## src/rtl/srambank_arb2_if.sv

```systemverilog
// Bus bundle for srambank_arb2: two requester ports plus the SRAM bank pins.
// The master side is the environment (requesters and bank), the slave side is the arbiter.
interface srambank_arb2_if #(
    parameter int AW = 9,
    parameter int DW = 72
);
    logic          a_req;
    logic          a_we;
    logic [AW-1:0] a_addr;
    logic [DW-1:0] a_wdata;
    logic          a_gnt;
    logic          a_rvalid;
    logic [DW-1:0] a_rdata;

    logic          b_req;
    logic          b_we;
    logic [AW-1:0] b_addr;
    logic [DW-1:0] b_wdata;
    logic          b_gnt;
    logic          b_rvalid;
    logic [DW-1:0] b_rdata;

    logic          sram_banksel;
    logic          sram_read;
    logic          sram_write;
    logic [AW-1:0] sram_addr;
    logic [DW-1:0] sram_wd;
    logic [DW-1:0] sram_dataout;

    modport master (
        output a_req, a_we, a_addr, a_wdata,
        input  a_gnt, a_rvalid, a_rdata,
        output b_req, b_we, b_addr, b_wdata,
        input  b_gnt, b_rvalid, b_rdata,
        input  sram_banksel, sram_read, sram_write, sram_addr, sram_wd,
        output sram_dataout
    );

    modport slave (
        input  a_req, a_we, a_addr, a_wdata,
        output a_gnt, a_rvalid, a_rdata,
        input  b_req, b_we, b_addr, b_wdata,
        output b_gnt, b_rvalid, b_rdata,
        output sram_banksel, sram_read, sram_write, sram_addr, sram_wd,
        input  sram_dataout
    );
endinterface

```

## src/rtl/srambank_arb2.sv

```systemverilog
// Round-robin two-port arbiter and two-stage sequencer in front of one synchronous
// 512x72 SRAM bank; read data returns to the issuing port two cycles after grant.
module srambank_arb2 #(
    parameter int AW = 9,
    parameter int DW = 72
) (
    input  logic           clk,
    input  logic           reset_n,
    srambank_arb2_if.slave bus
);
    localparam logic PORT_A = 1'b0;
    localparam logic PORT_B = 1'b1;

    logic          last_r;
    logic          s1_port_r;
    logic          s1_rd_r;
    logic          s2_port_r;
    logic          s2_rd_r;
    logic [DW-1:0] a_hold_r;
    logic [DW-1:0] b_hold_r;

    logic          gnt_a_s;
    logic          gnt_b_s;
    logic          any_gnt_s;
    logic          sel_we_s;
    logic [AW-1:0] sel_addr_s;
    logic [DW-1:0] sel_wdata_s;
    logic          a_valid_s;
    logic          b_valid_s;

    // Grant selection: lone requester wins outright, a tie goes to the port not granted last.
    always_comb begin
        gnt_a_s     = 1'b0;
        gnt_b_s     = 1'b0;
        gnt_a_s     = reset_n & bus.a_req & (~bus.b_req | (last_r == PORT_B));
        gnt_b_s     = reset_n & bus.b_req & (~bus.a_req | (last_r == PORT_A));
        any_gnt_s   = gnt_a_s | gnt_b_s;
        sel_we_s    = gnt_b_s ? bus.b_we    : bus.a_we;
        sel_addr_s  = gnt_b_s ? bus.b_addr  : bus.a_addr;
        sel_wdata_s = gnt_b_s ? bus.b_wdata : bus.a_wdata;
        bus.a_gnt   = gnt_a_s;
        bus.b_gnt   = gnt_b_s;
    end

    // Issue stage: register the winning command onto the bank pins and tag it.
    always_ff @(posedge clk or negedge reset_n) begin
        if (!reset_n) begin
            bus.sram_banksel <= 1'b0;
            bus.sram_read    <= 1'b0;
            bus.sram_write   <= 1'b0;
            bus.sram_addr    <= {AW{1'b0}};
            bus.sram_wd      <= {DW{1'b0}};
            s1_port_r        <= PORT_A;
            s1_rd_r          <= 1'b0;
            last_r           <= PORT_B;
        end else if (any_gnt_s) begin
            bus.sram_banksel <= 1'b1;
            bus.sram_write   <= sel_we_s;
            bus.sram_read    <= ~sel_we_s;
            bus.sram_addr    <= sel_addr_s;
            if (sel_we_s) begin
                bus.sram_wd <= sel_wdata_s;
            end else begin
                bus.sram_wd <= bus.sram_wd;
            end
            s1_port_r        <= gnt_b_s;
            s1_rd_r          <= ~sel_we_s;
            last_r           <= gnt_b_s;
        end else begin
            bus.sram_banksel <= 1'b0;
            bus.sram_read    <= 1'b0;
            bus.sram_write   <= 1'b0;
            s1_rd_r          <= 1'b0;
        end
    end

    // Response tag: follows the issue stage by one cycle, aligned with bank dataout.
    always_ff @(posedge clk or negedge reset_n) begin
        if (!reset_n) begin
            s2_rd_r   <= 1'b0;
            s2_port_r <= PORT_A;
        end else begin
            s2_rd_r   <= s1_rd_r;
            s2_port_r <= s1_port_r;
        end
    end

    // Response steering: valid port sees dataout directly, the other shows its last data.
    always_comb begin
        a_valid_s    = reset_n & s2_rd_r & (s2_port_r == PORT_A);
        b_valid_s    = reset_n & s2_rd_r & (s2_port_r == PORT_B);
        bus.a_rvalid = a_valid_s;
        bus.b_rvalid = b_valid_s;
        bus.a_rdata  = a_valid_s ? bus.sram_dataout : a_hold_r;
        bus.b_rdata  = b_valid_s ? bus.sram_dataout : b_hold_r;
    end

    // Per-port holding registers capture read data on each valid cycle.
    always_ff @(posedge clk or negedge reset_n) begin
        if (!reset_n) begin
            a_hold_r <= {DW{1'b0}};
            b_hold_r <= {DW{1'b0}};
        end else begin
            if (a_valid_s) begin
                a_hold_r <= bus.sram_dataout;
            end else begin
                a_hold_r <= a_hold_r;
            end
            if (b_valid_s) begin
                b_hold_r <= bus.sram_dataout;
            end else begin
                b_hold_r <= b_hold_r;
            end
        end
    end
endmodule

```

## src/flat_wrapper.sv

```systemverilog
// flat-port wrapper written by rule: the top's interface ports become plain ports
module srambank_arb2_flat 
#(
    parameter int AW = 9,
    parameter int DW = 72
)
  (clk, reset_n, bus_a_req, bus_a_we, bus_a_addr, bus_a_wdata, bus_a_gnt, bus_a_rvalid, bus_a_rdata, bus_b_req, bus_b_we, bus_b_addr, bus_b_wdata, bus_b_gnt, bus_b_rvalid, bus_b_rdata, bus_sram_banksel, bus_sram_read, bus_sram_write, bus_sram_addr, bus_sram_wd, bus_sram_dataout);
  srambank_arb2_if #(.AW(AW), .DW(DW)) bus_i ();
  input  logic clk;
  input  logic reset_n;
  input wire logic [$bits(bus_i.a_req)-1:0] bus_a_req;
  input wire logic [$bits(bus_i.a_we)-1:0] bus_a_we;
  input wire logic [$bits(bus_i.a_addr)-1:0] bus_a_addr;
  input wire logic [$bits(bus_i.a_wdata)-1:0] bus_a_wdata;
  output wire logic [$bits(bus_i.a_gnt)-1:0] bus_a_gnt;
  output wire logic [$bits(bus_i.a_rvalid)-1:0] bus_a_rvalid;
  output wire logic [$bits(bus_i.a_rdata)-1:0] bus_a_rdata;
  input wire logic [$bits(bus_i.b_req)-1:0] bus_b_req;
  input wire logic [$bits(bus_i.b_we)-1:0] bus_b_we;
  input wire logic [$bits(bus_i.b_addr)-1:0] bus_b_addr;
  input wire logic [$bits(bus_i.b_wdata)-1:0] bus_b_wdata;
  output wire logic [$bits(bus_i.b_gnt)-1:0] bus_b_gnt;
  output wire logic [$bits(bus_i.b_rvalid)-1:0] bus_b_rvalid;
  output wire logic [$bits(bus_i.b_rdata)-1:0] bus_b_rdata;
  output wire logic [$bits(bus_i.sram_banksel)-1:0] bus_sram_banksel;
  output wire logic [$bits(bus_i.sram_read)-1:0] bus_sram_read;
  output wire logic [$bits(bus_i.sram_write)-1:0] bus_sram_write;
  output wire logic [$bits(bus_i.sram_addr)-1:0] bus_sram_addr;
  output wire logic [$bits(bus_i.sram_wd)-1:0] bus_sram_wd;
  input wire logic [$bits(bus_i.sram_dataout)-1:0] bus_sram_dataout;
  assign bus_i.a_req = bus_a_req;
  assign bus_i.a_we = bus_a_we;
  assign bus_i.a_addr = bus_a_addr;
  assign bus_i.a_wdata = bus_a_wdata;
  assign bus_a_gnt = bus_i.a_gnt;
  assign bus_a_rvalid = bus_i.a_rvalid;
  assign bus_a_rdata = bus_i.a_rdata;
  assign bus_i.b_req = bus_b_req;
  assign bus_i.b_we = bus_b_we;
  assign bus_i.b_addr = bus_b_addr;
  assign bus_i.b_wdata = bus_b_wdata;
  assign bus_b_gnt = bus_i.b_gnt;
  assign bus_b_rvalid = bus_i.b_rvalid;
  assign bus_b_rdata = bus_i.b_rdata;
  assign bus_sram_banksel = bus_i.sram_banksel;
  assign bus_sram_read = bus_i.sram_read;
  assign bus_sram_write = bus_i.sram_write;
  assign bus_sram_addr = bus_i.sram_addr;
  assign bus_sram_wd = bus_i.sram_wd;
  assign bus_i.sram_dataout = bus_sram_dataout;
  srambank_arb2 #(.AW(AW), .DW(DW)) u_core (.clk(clk), .reset_n(reset_n), .bus(bus_i));
endmodule
```

## config.mk

```make
export PLATFORM = ihp-sg13g2
export DESIGN_NAME = srambank_arb2_flat
export DESIGN_NICKNAME = d
export VERILOG_FILES = /design/src/rtl/srambank_arb2_if.sv /design/src/rtl/srambank_arb2.sv /design/src/flat_wrapper.sv
export SDC_FILE = /design/constraint.sdc
export NUM_CORES = 1
export LEC_CHECK = 0
export BUFFER_PORTS_ARGS = -buffer_cell sg13g2_buf_2
export CORE_MARGIN = 25
export CORE_UTILIZATION = 31
export CTS_CLUSTER_SIZE = 5
export DETAILED_ROUTE_END_ITERATION = 7
export PLACE_DENSITY = 0.56
export SYNTH_ARGS = -nofsm -noshare
export SYNTH_HDL_FRONTEND = slang
export SYNTH_SLANG_ARGS = --single-unit
```

## constraint.sdc

```tcl
create_clock -name clk -period 1.6 [get_ports clk]
set_input_delay 0.32 -clock clk [delete_from_list [all_inputs] [get_ports clk]]
set_output_delay 0.32 -clock clk [all_outputs]
set_load 0.005 [all_outputs]
```

==> summary.md, run 1 <==
| Metric | Value |
|---|---|
| Die ar. | 82,900 um^2 |
| First-pass GRT wire length | 67,000 um |
| Synth area leader | dfrbpq_1 |
| Area grow syn2layout | 42.3% |
| Slew @ Worst Pin | 0.262 ns |
| Hold_buf cts | 0 |
| Drt wl/cell | between 40 and 50 um |
| DRC violations left | 0 |
| FF-to-FF Start | u_core.last_r |
| RR Endpoint | u_core.bus.sram_wd[65] |
| H-tree depth | 3 |
| Max_slew headroom | 89.6% |
| I/O pin count | 472 |
| Clock buffer depth | 3 |
| Arrival time at the worst endpoint | 1.19 ns |
| Pin count of the biggest net entering global routing | 9 |
| Initial antenna violation count | 0 |
| ANT nets after route | 0 |
| Initial cell density of the core | 31.6% |
| CP Capture Point | bus_a_rdata[31] |
| Status | complete, no violations |
| Distinct cells, synth | 17 |
| Routability cong. | 0.634 |
| VDD IR max | 0.00785 V |
| Synth Warn # | 1 |
| Top cells by area, synth | dfrbpq_1, mux2_1, buf_8, buf_2, nand2_1 |
| WL final | ~50,000 um |
| Seq cells post-synth | roughly 230 |
| Die Wd | 288 um |
| Max-fanout violation count | 0 |
| CP startpoint | u_core.s2_rd_r |
| Mapped Nets | 844 |
| Area of the multi-input gates | 5620 um^2 |
| Power per cell area | approximately 860 nW/um^2 |
| Clock root buffer | buf_8 |
| Final hold slack | about 0.17 ns |
| LEAKAGE | 2150 nW |
| Port-buffer cells | 471 |
| Seq/Total Area, Yosys | between 60% and 70% |
| Mean post-synth cell area | 29.0 um^2 |
| Overall power | 21.4 mW |
| Filler cells | 3,141 |
| Synth Instances | around 600 |
| Grt ovf | 0 |
| CTS tree | done |
| Share of layout cells above drive strength 1 | 47.9% |
| Row count | 62 |
| Final setup fails | 0 |
| Num CTS Buffers | 56 |
| Critical Path RT | roughly 1.3 ns |
| GRT Total Usage | 7.47% |
| RSZ-0062 raised after global routing | true |
| Maxcap violations | 0 |
| Hold crit path type | input pin to flip-flop |
| CP Class | flip-flop to output pin |
| R2R Setup Slk | 0.29 ns |
| Final HPWL DP | 41,400 um |
| Drt via density | around 5.7 |
| CP endpoint kind | output pin |
| Final Cycle Share | between 90% and 100% |
| Tmin final | 1.51 ns |
| N_diodes | 0 |
| TAP cells | 0 |
| Fin. Hold Viols | 0 |
| R2r worst-path depth | 7 |
| Crit path max fanout | 8 |
| # nets final | 1,450 |
| Clk slew on worst S/H paths | 0.02 ns |
| Total core area | about 56,000 um^2 |
| Critical Path Start Type | flip-flop |
| Max Fclk | 0.661 GHz |
| Post-Route Skew | about 0.0084 ns |
| Post-Syn Area | 17,500 um^2 |
| Clock Latency Late Sink | 0.32 ns |
| Max Slew Vio Count | 0 |
| Vias | 6,889 |
| Vias in the first global route | 8,088 |
| Clk sink count | 232 |
| Area share of the largest cell type after synthesis | between 60% and 70% |
| Die Ht | around 290 um |
| First-iteration detailed-routing DRC count | 242 |
| Seq. cell area | 11,400 um^2 |
| First drt pass iteration count | 4 |
## how the worst min path moves through the flow
stage                      from                 endpoint  slack (ns)  depth (start not counted)
2_1_floorplan  u_core.s1_port_r         u_core.s2_port_r        0.19                          0
3_3_place_gp   u_core.s1_port_r         u_core.s2_port_r        0.20                          0
3_5_place_dp   u_core.s1_port_r         u_core.s2_port_r        0.20                          0
4_1_cts           bus_b_addr[6]  u_core.bus.sram_addr[6]        0.14                          3
5_1_grt           bus_b_addr[5]  u_core.bus.sram_addr[5]        0.13                          3
6_report          bus_b_addr[6]  u_core.bus.sram_addr[6]        0.17                          3
## power by group
part           total [mW]  switching [mW]  internal [mW]
Clock                6.79            2.00           4.78
Sequential           10.7           0.389           10.3
Combinational        3.88            1.69           2.18
Total                21.4            4.09           17.3
## through the flow
stage	utilization (%)	cell area, um^2	std cells	setup WS [ns]	setup TNS (ns)
finish	44.9	25000	1210	0.0873	0
global route	44.9	25000	1210	-0.00606	-0.00606
CTS	44.6	24800	1201	0.00177	0
detailed placement	40.2	22300	1143	0.0130	0
global placement	40.2	22300	1141	0.0268	0
floorplan	-	17500	604	0.406	0
## logic make-up (layout without fill, tap and decap cells)
logic type / count (synthesis) / after routing / share of synthesized area, %
AOI/OAI and AO/OA: 13 / 13 / 0.847
buffers and inverters: 41 / 647 / 3.16
DFF: 232 / 232 / 64.8
muxes: 289 / 289 / 29.9
and+or+nand+nor: 29 / 29 / 1.28
## flip-flops by register name, summed over array words and instances (netlist names)
register	cells
u_core.s2_port_r	1
u_core.bus.sram_wd	72
u_core.b_hold_r	72
u_core.bus.sram_banksel	1
u_core.bus.sram_read	1
u_core.last_r	1
u_core.bus.sram_write	1
u_core.s2_rd_r	1
u_core.a_hold_r	72
u_core.s1_port_r	1
u_core.bus.sram_addr	9
## placed cells by master (no fill, tap or decap)
cell type  instances
a21oi_2            2
a221oi_1           1
a22oi_1            8
and4_1             1
buf_1             67
buf_16            48
buf_2            488
buf_4              6
buf_8             32
dfrbpq_1         231
dfrbpq_2           1
inv_1              6
mux2_1           289
nand2_1           21
nand2b_1           2
nand3_1            1
nor2_1             2
nor2_2             1
nor2b_2            1
o21ai_1            2
## cell usage after synthesis
cell and n:
a21oi_2 2, nor2_1 3, nand3_1 1, inv_1 6
mux2_1 289, nand2_1 21, nor2b_1 1, buf_1 3
o21ai_1 2, nand2b_1 2, dfrbpq_1 232, buf_2 17
and4_1 1, a221oi_1 1, a22oi_1 8, buf_8 14
buf_4 1
## worst max-delay path, stage by stage, from the launching register on
cell and delay, ns:
dfrbpq_1 0.18, nand2_1 0.07, nor2_2 0.07, buf_8 0.10, buf_8 0.09, buf_2 0.11
mux2_1 0.18, buf_2 0.09
## area by class of cell
cell class / instances / share of cell area, %
Inverter: 6 / 0.131
Timing Repair Buffer: 583 / 22.1
Multi-Input combinational cell: 331 / 22.5
Sequential cell: 232 / 45.5
Clock buffer: 58 / 9.67
## routing by layer
| metal | global-route usage (%) | wire (um) |
|---|---|---|
| Metal2 | 14.7 | 21400 |
| Metal3 | 15.0 | 27600 |
| Metal5 | 0 | 0 |
| Metal4 | 0.0988 | 303 |
## what timing repair did
action	CTS	global route
gates cloned	0	0
setup endpoints to repair	23	92
pin swaps	0	1
setup buffers	0	9
endpoints found under the hold margin	0	0
gates resized for setup	5	23
Power figures use the tool's default switching activity.
==> run 2, diff against run 1 <==
- ABC_AREA: unset -> 1
- GPL_ROUTABILITY_DRIVEN: unset -> 0
- PLACE_DENSITY: 0.56 -> 0.55
==> run 2 against run 1 <==
Critical path depth increased by 1; clock power hardly changed; fmax shrank 0.69%; via count grew 44%; highest routed layer is now Metal5; clock skew grew 0.00054 ns; largest power group unchanged; combinational power fell by 2%; worst setup slack lost 0.011 ns; sequential share of layout area fell by 4.4 points; critical path type unchanged; routed wire length up 20%; sequential cell count is the same.
==> summary.md, run 2 <==
| Metric | Value |
|---|---|
| Die Ht | 301 um (was 288 um) |
| Top cells by area, synth | dfrbpq_1, nand2_1, nand3_1, nand2_2, a21oi_1 (was dfrbpq_1, mux2_1, buf_8, buf_2, nand2_1) |
| Clock Latency Late Sink | 0.32 ns (about the same) |
| Most common cell on crit path | buf_2 |
| Final Cycle Share | 95.2% (was 94.5%) |
| Sw power | 4.43 mW (was 4.09 mW) |
| Status | complete, no violations (unchanged) |
| Top layer in use | Metal5 (was Metal4) |
| DRC violations left | 0 (unchanged) |
| Metal2 WL | 26,300 um (was 21,400 um) |
| WL final | 59,300 um (was 49,300 um) |
| Post-Syn Area | 19,500 um^2 (was 17,500 um^2) |
| Die Wd | 301 um (was 288 um) |
| Seq/Total Area, Yosys | 58.4% (was 64.8%) |
| First drt pass iteration count | 4 (unchanged) |
| Total core area | 61,400 um^2 (was 55,600 um^2) |
| CP max-delay cell | dfrbpq_2 (was dfrbpq_1) |
| Logic pwr share | 18.3% (was 18.1%) |
| Most frequent cell after synthesis | nand2_1 (was mux2_1) |
| CP Class | flip-flop to output pin (unchanged) |
| Commonest non-fill, non-tap cell in the layout | buf_2 (unchanged) |
| GRT Total Usage | 8.19% (was 7.47%) |
| Overall power | 20.8 mW (was 21.4 mW) |
| Max_slew headroom | 89.4% (was 89.6%) |
| Clk slew on worst S/H paths | 0.02 ns (about the same) |
| H-tree depth | 3 (unchanged) |
| CP endpoint kind | output pin (unchanged) |
| Mapped Nets | 1,408 (was 844) |
| Vias | 9,948 (was 6,889) |
| Power per cell area | 754 nW/um^2 (was 856 nW/um^2) |
| VDD IR max | 0.00996 V (was 0.00785 V) |
| # nets final | 2,105 (was 1,450) |
| Slew @ Worst Pin | 0.265 ns (was 0.262 ns) |
| Clk pwr share | 32.7% (was 31.8%) |
| Critical Path Start Type | flip-flop (unchanged) |
| Clock root buffer | buf_8 (unchanged) |
| Die ar. | 90,300 um^2 (was 82,900 um^2) |
| Drt via density | 5.33 (was 5.69) |
| Maxcap violations | 0 (unchanged) |
| Critical Path RT | 1.28 ns (about the same) |
| Port-buffer cells | 471 (unchanged) |
| Area grow syn2layout | 42.0% (was 42.3%) |
| First-iteration detailed-routing DRC count | 333 (was 242) |
| Arrival time at the worst endpoint | 1.20 ns (was 1.19 ns) |
| Grt ovf | 0 (unchanged) |
| Post-Route Skew | 0.00892 ns (was 0.00838 ns) |
| Metal3 wire len | 32,500 um (was 27,600 um) |
| Hold crit path type | input pin to flip-flop (unchanged) |
| Most frequent cells in the layout | buf_2, nand2_1, dfrbpq_1 (was buf_2, mux2_1, dfrbpq_1) |
| Initial cell density of the core | 31.7% (was 31.6%) |
| Clk sink count | 232 (unchanged) |
| WL Metal4 | 403 um (was 303 um) |
| Synth Instances | 1,168 (was 604) |
| Clock buffer depth | 3 (unchanged) |
| Num CTS Buffers | 56 (unchanged) |
| ANT nets after route | 0 (unchanged) |
| TAP cells | 0 (unchanged) |
| Synth Warn # | 1 (unchanged) |
| Top Registers | u_core.a_hold_r: 72 flops, u_core.b_hold_r: 72 flops, u_core.bus.sram_wd: 72 flops (unchanged) |
| Final WS setup | 0.0768 ns (was 0.0873 ns) |
| Final setup fails | 0 (unchanged) |
| Sequential power share | 49.0% (was 50.1%) |
| Hold_buf cts | 0 (unchanged) |
| CTS tree | done (unchanged) |
| Bufs and invs on worst path | 4 (unchanged) |
| N_diodes | 0 (unchanged) |
| Max Slew Vio Count | 0 (unchanged) |
| Row count | 65 (was 62) |
| Initial antenna violation count | 0 (unchanged) |
| Final HPWL DP | 49,200 um (was 41,400 um) |
| First-pass GRT wire length | 82,700 um (was 67,000 um) |
| RSZ-0062 raised after global routing | true (unchanged) |
| Synth area leader | dfrbpq_1 (unchanged) |
| Switching share of power | 21.3% (was 19.1%) |
| Internal Power | 16.4 mW (was 17.3 mW) |
| Pin count of the biggest net entering global routing | 9 (unchanged) |
| LEAKAGE | 2310 nW (was 2150 nW) |
| Area share of the largest cell type after synthesis | 58.4% (was 64.8%) |
| Synth top cells by count | nand2_1, dfrbpq_1, nand3_1 (was mux2_1, dfrbpq_1, nand2_1) |
| Drt wl/cell | 31.8 um (was 40.8 um) |
| Slowest stage delay, CP | 0.19 ns (was 0.18 ns) |
| Fin. Hold Viols | 0 (unchanged) |
| Tmin final | 1.52 ns (was 1.51 ns) |
| Max Fclk | 0.657 GHz (was 0.661 GHz) |
| Crit path max fanout | 7 (was 8) |
| Post-place setup slack | 0.0566 ns (was 0.0130 ns) |
| Main synth FF type | dfrbpq_1 (unchanged) |
| Seq cells post-synth | 232 (unchanged) |
| Share of layout cells above drive strength 1 | 38.3% (was 47.9%) |
| Vias in the first global route | 10.9k (was 8,088) |
| Max-fanout violation count | 0 (unchanged) |
| Worst-path cell chain | nand2_1 -> nor2_2 -> buf_8 -> buf_4 -> buf_2 -> nor2_1 -> a21oi_2 -> buf_2 (was nand2_1 -> nor2_2 -> buf_8 -> buf_8 -> buf_2 -> mux2_1 -> buf_2) |
| Placed Cells | 1,753 (was 1,143) |
| Mean post-synth cell area | 16.7 um^2 (was 29.0 um^2) |
| CP delay by family, top | buffers and inverters (unchanged) |
| Finished Layout Cells | 1,865 (was 1,210) |
| I/O pin count | 472 (unchanged) |
| Distinct cells, synth | 18 (was 17) |
run 2: cell count changes after synthesis, sizes merged:
cell    previous run  this run
nand2             21       392
mux2             289         0
nand3              1       156
a21oi              2        75
inv                6        79
nor2               3        75
o21ai              2        72
buf               35        83
a22oi              8         0
a21o               0         2
a221oi             1         0
and4               1         0
nand2b             2         1
run 2: worst paths after layout:
check	startpoint	to	slack [ns]	cells after the start
worst max register to register	u_core.s2_port_r	u_core.b_hold_r[50]	0.09	15
min in group asynchronous	reset_n	u_core.a_hold_r[60]	0.37	2
worst max-delay path	u_core.s2_rd_r	bus_a_rdata[30]	0.08	8
worst min register to register	u_core.bus.sram_read	u_core.s2_rd_r	0.20	0
worst min-delay path	bus_b_addr[0]	u_core.bus.sram_addr[0]	0.20	3
max in group asynchronous	reset_n	u_core.b_hold_r[41]	0.42	6
run 2: what timing repair did:
| action | CTS | global route |
|---|---|---|
| setup endpoints to repair | 81 | 101 |
| pin swaps | 12 | 27 |
| setup buffers | 20 | 34 |
| gates resized for setup | 25 | 76 |
run 2: final cells by class:
cell class	count	area, um^2
fillers	3747	33800
flip-flops and latches	232	11400
repair buffers	722	6780
multi-input cells	774	6640
clock buffers	58	2410
inverters	79	437
run 2: power groups by stage:
| stage | clock (mW) | sequential, mW | combinational [mW] |
|---|---|---|---|
| 3_5_place_dp | 0 | 10.3 | 3.54 |
| 5_1_grt | 7.13 | 10.3 | 4.22 |
| 6_report | 6.81 | 10.2 | 3.81 |
| 4_1_cts | 6.89 | 10.2 | 3.64 |
| 3_3_place_gp | 0 | 10.2 | 3.54 |
| 2_1_floorplan | 0 | 10.2 | 1.38 |
run 2: stage by stage:
| step | utilization, % | hold slack (ns) | instance area (um^2) | TNS [ns] |
|---|---|---|---|---|
| after detailed placement | 39.6 | 0.196 | 24300 | 0 |
| after CTS | 43.9 | 0.166 | 27000 | 0 |
| after global routing | 45.0 | 0.161 | 27600 | -0.352 |
| final | 45.0 | 0.196 | 27600 | 0 |
| after floorplan | - | 0.193 | 19500 | 0 |
| after global placement | 39.6 | 0.197 | 24300 | 0 |
run 2: metal layers:
metal | vias up | GRT usage (%)
Metal1 | 5317 | -
Metal2 | 4551 | 16.3
Metal3 | 78 | 16.3
Metal4 | 2 | 0
Metal5 | - | 0
run 2: logic make-up after synthesis:
kind of cell	synth area share, %
AO/OA/AOI/OAI	6.98
buffers and inverters	8.47
flip-flops	58.4
AND/OR/NAND/NOR	26.2
run 2: tightest hold or removal path, stage by stage:
cell and delay (ns):
buf_2 0.06, nand2_1 0.04, nand3_1 0.05
==> run 3, diff against run 2 <==
- CELL_PAD_IN_SITES_DETAIL_PLACEMENT: unset -> 1
- CELL_PAD_IN_SITES_GLOBAL_PLACEMENT: unset -> 2
- PLACE_DENSITY: 0.55 -> 0.82
==> run 3 against run 2 <==
Clock power grew 0.7%; register-to-register slack worse by 0.13 ns; critical path depth decreased by 1; power is 2.9% higher; clock-buffer cell count unchanged; fmax is 7.3% lower; the run now ends with setup timing unresolved; highest routed layer unchanged; critical path type unchanged; largest power group unchanged.
==> summary.md, run 3 (same netlist as run 2, synthesis figures left out) <==
| Metric | Value |
|---|---|
| Max Slew Vio Count | 0 (unchanged) |
| Status | finished with violations (was complete, no violations) |
| Clock root buffer | buf_8 (unchanged) |
| LEAKAGE | 2080 nW (was 2310 nW) |
| CTS tree | done (unchanged) |
| First-iteration detailed-routing DRC count | 528 (was 333) |
| Max-fanout violation count | 0 (unchanged) |
| # nets final | 2,193 (was 2,105) |
| Tmin final | 1.64 ns (was 1.52 ns) |
| Slew @ Worst Pin | 0.248 ns (was 0.265 ns) |
| Port-buffer cells | 471 (unchanged) |
| Clk slew on worst S/H paths | 0.02 ns (about the same) |
| Critical Path RT | 1.28 ns (about the same) |
| Vias | 10.6k (was 9,948) |
| Final setup fails | 5 (was 0) |
| ANT nets after route | 0 (unchanged) |
| Die Wd | 301 um (unchanged) |
| TAP cells | 0 (unchanged) |
| Area grow syn2layout | 47.6% (was 42.0%) |
| VDD IR max | 0.0139 V (was 0.00996 V) |
| Drt via density | 5.45 (was 5.33) |
| Top Registers | u_core.a_hold_r: 72 flops, u_core.b_hold_r: 72 flops, u_core.bus.sram_wd: 72 flops (unchanged) |
| Maxcap violations | 0 (unchanged) |
| Initial antenna violation count | 0 (unchanged) |
| WL Metal4 | 599 um (was 403 um) |
| WHS Path Cells | 3 (unchanged) |
| First-pass GRT wire length | 93,700 um (was 82,700 um) |
| N_diodes | 0 (unchanged) |
| Final hold slack | 0.199 ns (was 0.196 ns) |
| Hold Path Sink | u_core.bus.sram_addr[2] (was u_core.bus.sram_addr[0]) |
| Final WS setup | -0.0432 ns (was 0.0768 ns) |
| WL final | 68,700 um (was 59,300 um) |
| Metal2 WL | 33,000 um (was 26,300 um) |
| Clk sink count | 232 (unchanged) |
| CP Class | flip-flop to output pin (unchanged) |
| Design Area, Final | 28,700 um^2 (was 27,600 um^2) |
| Clock Latency Late Sink | 0.32 ns (about the same) |
| Grt ovf | 0 (unchanged) |
| Drt wl/cell | 35.2 um (was 31.8 um) |
| Post-Route Skew | 0.00848 ns (was 0.00892 ns) |
| Commonest non-fill, non-tap cell in the layout | buf_2 (unchanged) |
| Clock buffer depth | 3 (unchanged) |
| Die Ht | 301 um (unchanged) |
| Placed inst area | 24,600 um^2 (was 24,300 um^2) |
| RSZ-0062 raised after global routing | true (unchanged) |
| Post-place setup slack | -0.0424 ns (was 0.0566 ns) |
| Most common cell on crit path | buf_16 (was buf_2) |
| CP max-delay cell | dfrbpq_2 (unchanged) |
| Max_slew headroom | 90.1% (was 89.4%) |
| Hold_buf cts | 0 (unchanged) |
| Hold_sp | bus_b_addr[2] (was bus_b_addr[0]) |
| FF-to-FF Start | u_core.s2_port_r (unchanged) |
| Slowest stage delay, CP | 0.20 ns (was 0.19 ns) |
| I/O pin count | 472 (unchanged) |
| H-tree depth | 3 (unchanged) |
| First drt pass iteration count | 5 (was 4) |
| Die ar. | 90,300 um^2 (unchanged) |
| Max Fclk | 0.609 GHz (was 0.657 GHz) |
| Row count | 65 (unchanged) |
| Metal3 wire len | 34,900 um (was 32,500 um) |
| R2r worst-path depth | 15 (unchanged) |
| Worst-path cell chain | nand3_1 -> buf_8 -> buf_16 -> buf_16 -> o21ai_1 -> buf_1 -> buf_2 (was nand2_1 -> nor2_2 -> buf_8 -> buf_4 -> buf_2 -> nor2_1 -> a21oi_2 -> buf_2) |
| Crit path max fanout | 8 (was 7) |
| Pin count of the biggest net entering global routing | 9 (unchanged) |
| RR Endpoint | u_core.b_hold_r[24] (was u_core.b_hold_r[50]) |
| Critical Path Start Type | flip-flop (unchanged) |
| Num CTS Buffers | 56 (unchanged) |
| Arrival time at the worst endpoint | 1.32 ns (was 1.20 ns) |
| DRC violations left | 0 (unchanged) |
| Hold crit path type | input pin to flip-flop (unchanged) |
| Failing checks | setup timing |
| R2R Setup Slk | -0.04 ns (was 0.09 ns) |
| Vias in the first global route | 11.7k (was 10.9k) |
| Final Cycle Share | 103% (was 95.2%) |
| Power per cell area | 747 nW/um^2 (was 754 nW/um^2) |
| Total core area | 61,400 um^2 (unchanged) |
| Fin. Hold Viols | 0 (unchanged) |
| GRT Total Usage | 9.32% (was 8.19%) |
| Most frequent cells in the layout | buf_2, nand2_1, buf_1 (was buf_2, nand2_1, dfrbpq_1) |
| CP endpoint kind | output pin (unchanged) |
| Initial cell density of the core | 31.7% (unchanged) |
| Final HPWL DP | 54,300 um (was 49,200 um) |
| Share of layout cells above drive strength 1 | 38.3% (about the same) |
==> run 3: cell types whose count changed in the layout (fill, tap and decap cells not counted) <==
cell	previous run	this run
buf_8	32	51
a21oi_2	35	37
buf_2	496	507
buf_4	23	20
a21oi_1	40	38
buf_16	51	54
nand2_1	320	319
buf_1	178	236
nand2_2	72	73
==> run 3: stage by stage <==
stage | util (%) | setup TNS, ns | power, mW | instances
2_1_floorplan | - | 0 | 11.6 | 1168
3_3_place_gp | 40.0 | 0 | 13.8 | 1774
3_5_place_dp | 40.0 | -0.134 | 13.9 | 1776
4_1_cts | 45.1 | -0.0100 | 21.1 | 1898
5_1_grt | 46.7 | -5.05 | 22.2 | 1953
6_report | 46.7 | -0.121 | 21.4 | 1953
==> run 3: worst max-delay path: cells and delay by family, from the launching register on <==
family	cells	cell delay, ns
AO/OA/AOI/OAI	1	0.18
buffers and inverters	5	0.49
flip-flops	1	0.20
AND/OR/NAND/NOR	1	0.13
==> run 3: what timing repair did <==
| item | CTS | global route |
|---|---|---|
| pin swaps | 19 | 48 |
| setup buffers | 64 | 59 |
| endpoints found under the setup margin | 107 | 125 |
| gates resized for setup | 50 | 83 |
==> run 3: how the worst max path moves through the flow <==
stage / end / depth (start not counted) / from / slack, ns
2_1_floorplan: bus_a_rdata[10] / 6 / reset_n / 0.45
3_3_place_gp: bus_a_rdata[11] / 9 / reset_n / 0.1
3_5_place_dp: bus_a_rdata[53] / 10 / reset_n / -0.04
4_1_cts: bus_b_rdata[24] / 6 / u_core.s2_rd_r / -0.007
5_1_grt: u_core.b_hold_r[24] / 15 / u_core.s2_port_r / -0.19
6_report: bus_b_rdata[33] / 7 / u_core.s2_port_r / -0.04
==> run 3: power breakdown <==
group          total (mW)  switching [mW]  internal, mW
Clock                6.86            2.08          4.78
Sequential           10.3           0.392          9.87
Combinational        4.33            2.34          1.99
==> run 3: layout make-up <==
type / count / area [um^2]
Multi-Input combinational cell: 774 / 6660
Fill cell: 4269 / 32700
Sequential cell: 232 / 11400
Clock buffer: 58 / 2410
Timing Repair Buffer: 810 / 7840
Inverter: 79 / 437
==> run 3: per-layer routing <==
| layer | share of wire, % | track usage (%) | up-vias |
|---|---|---|---|
| Metal5 | 0.36 | 0 | - |
| Metal4 | 0.87 | 0.100 | 12 |
| Metal3 | 51 | 17.5 | 86 |
| Metal2 | 48 | 19.8 | 5040 |
| Metal1 | - | - | 5506 |
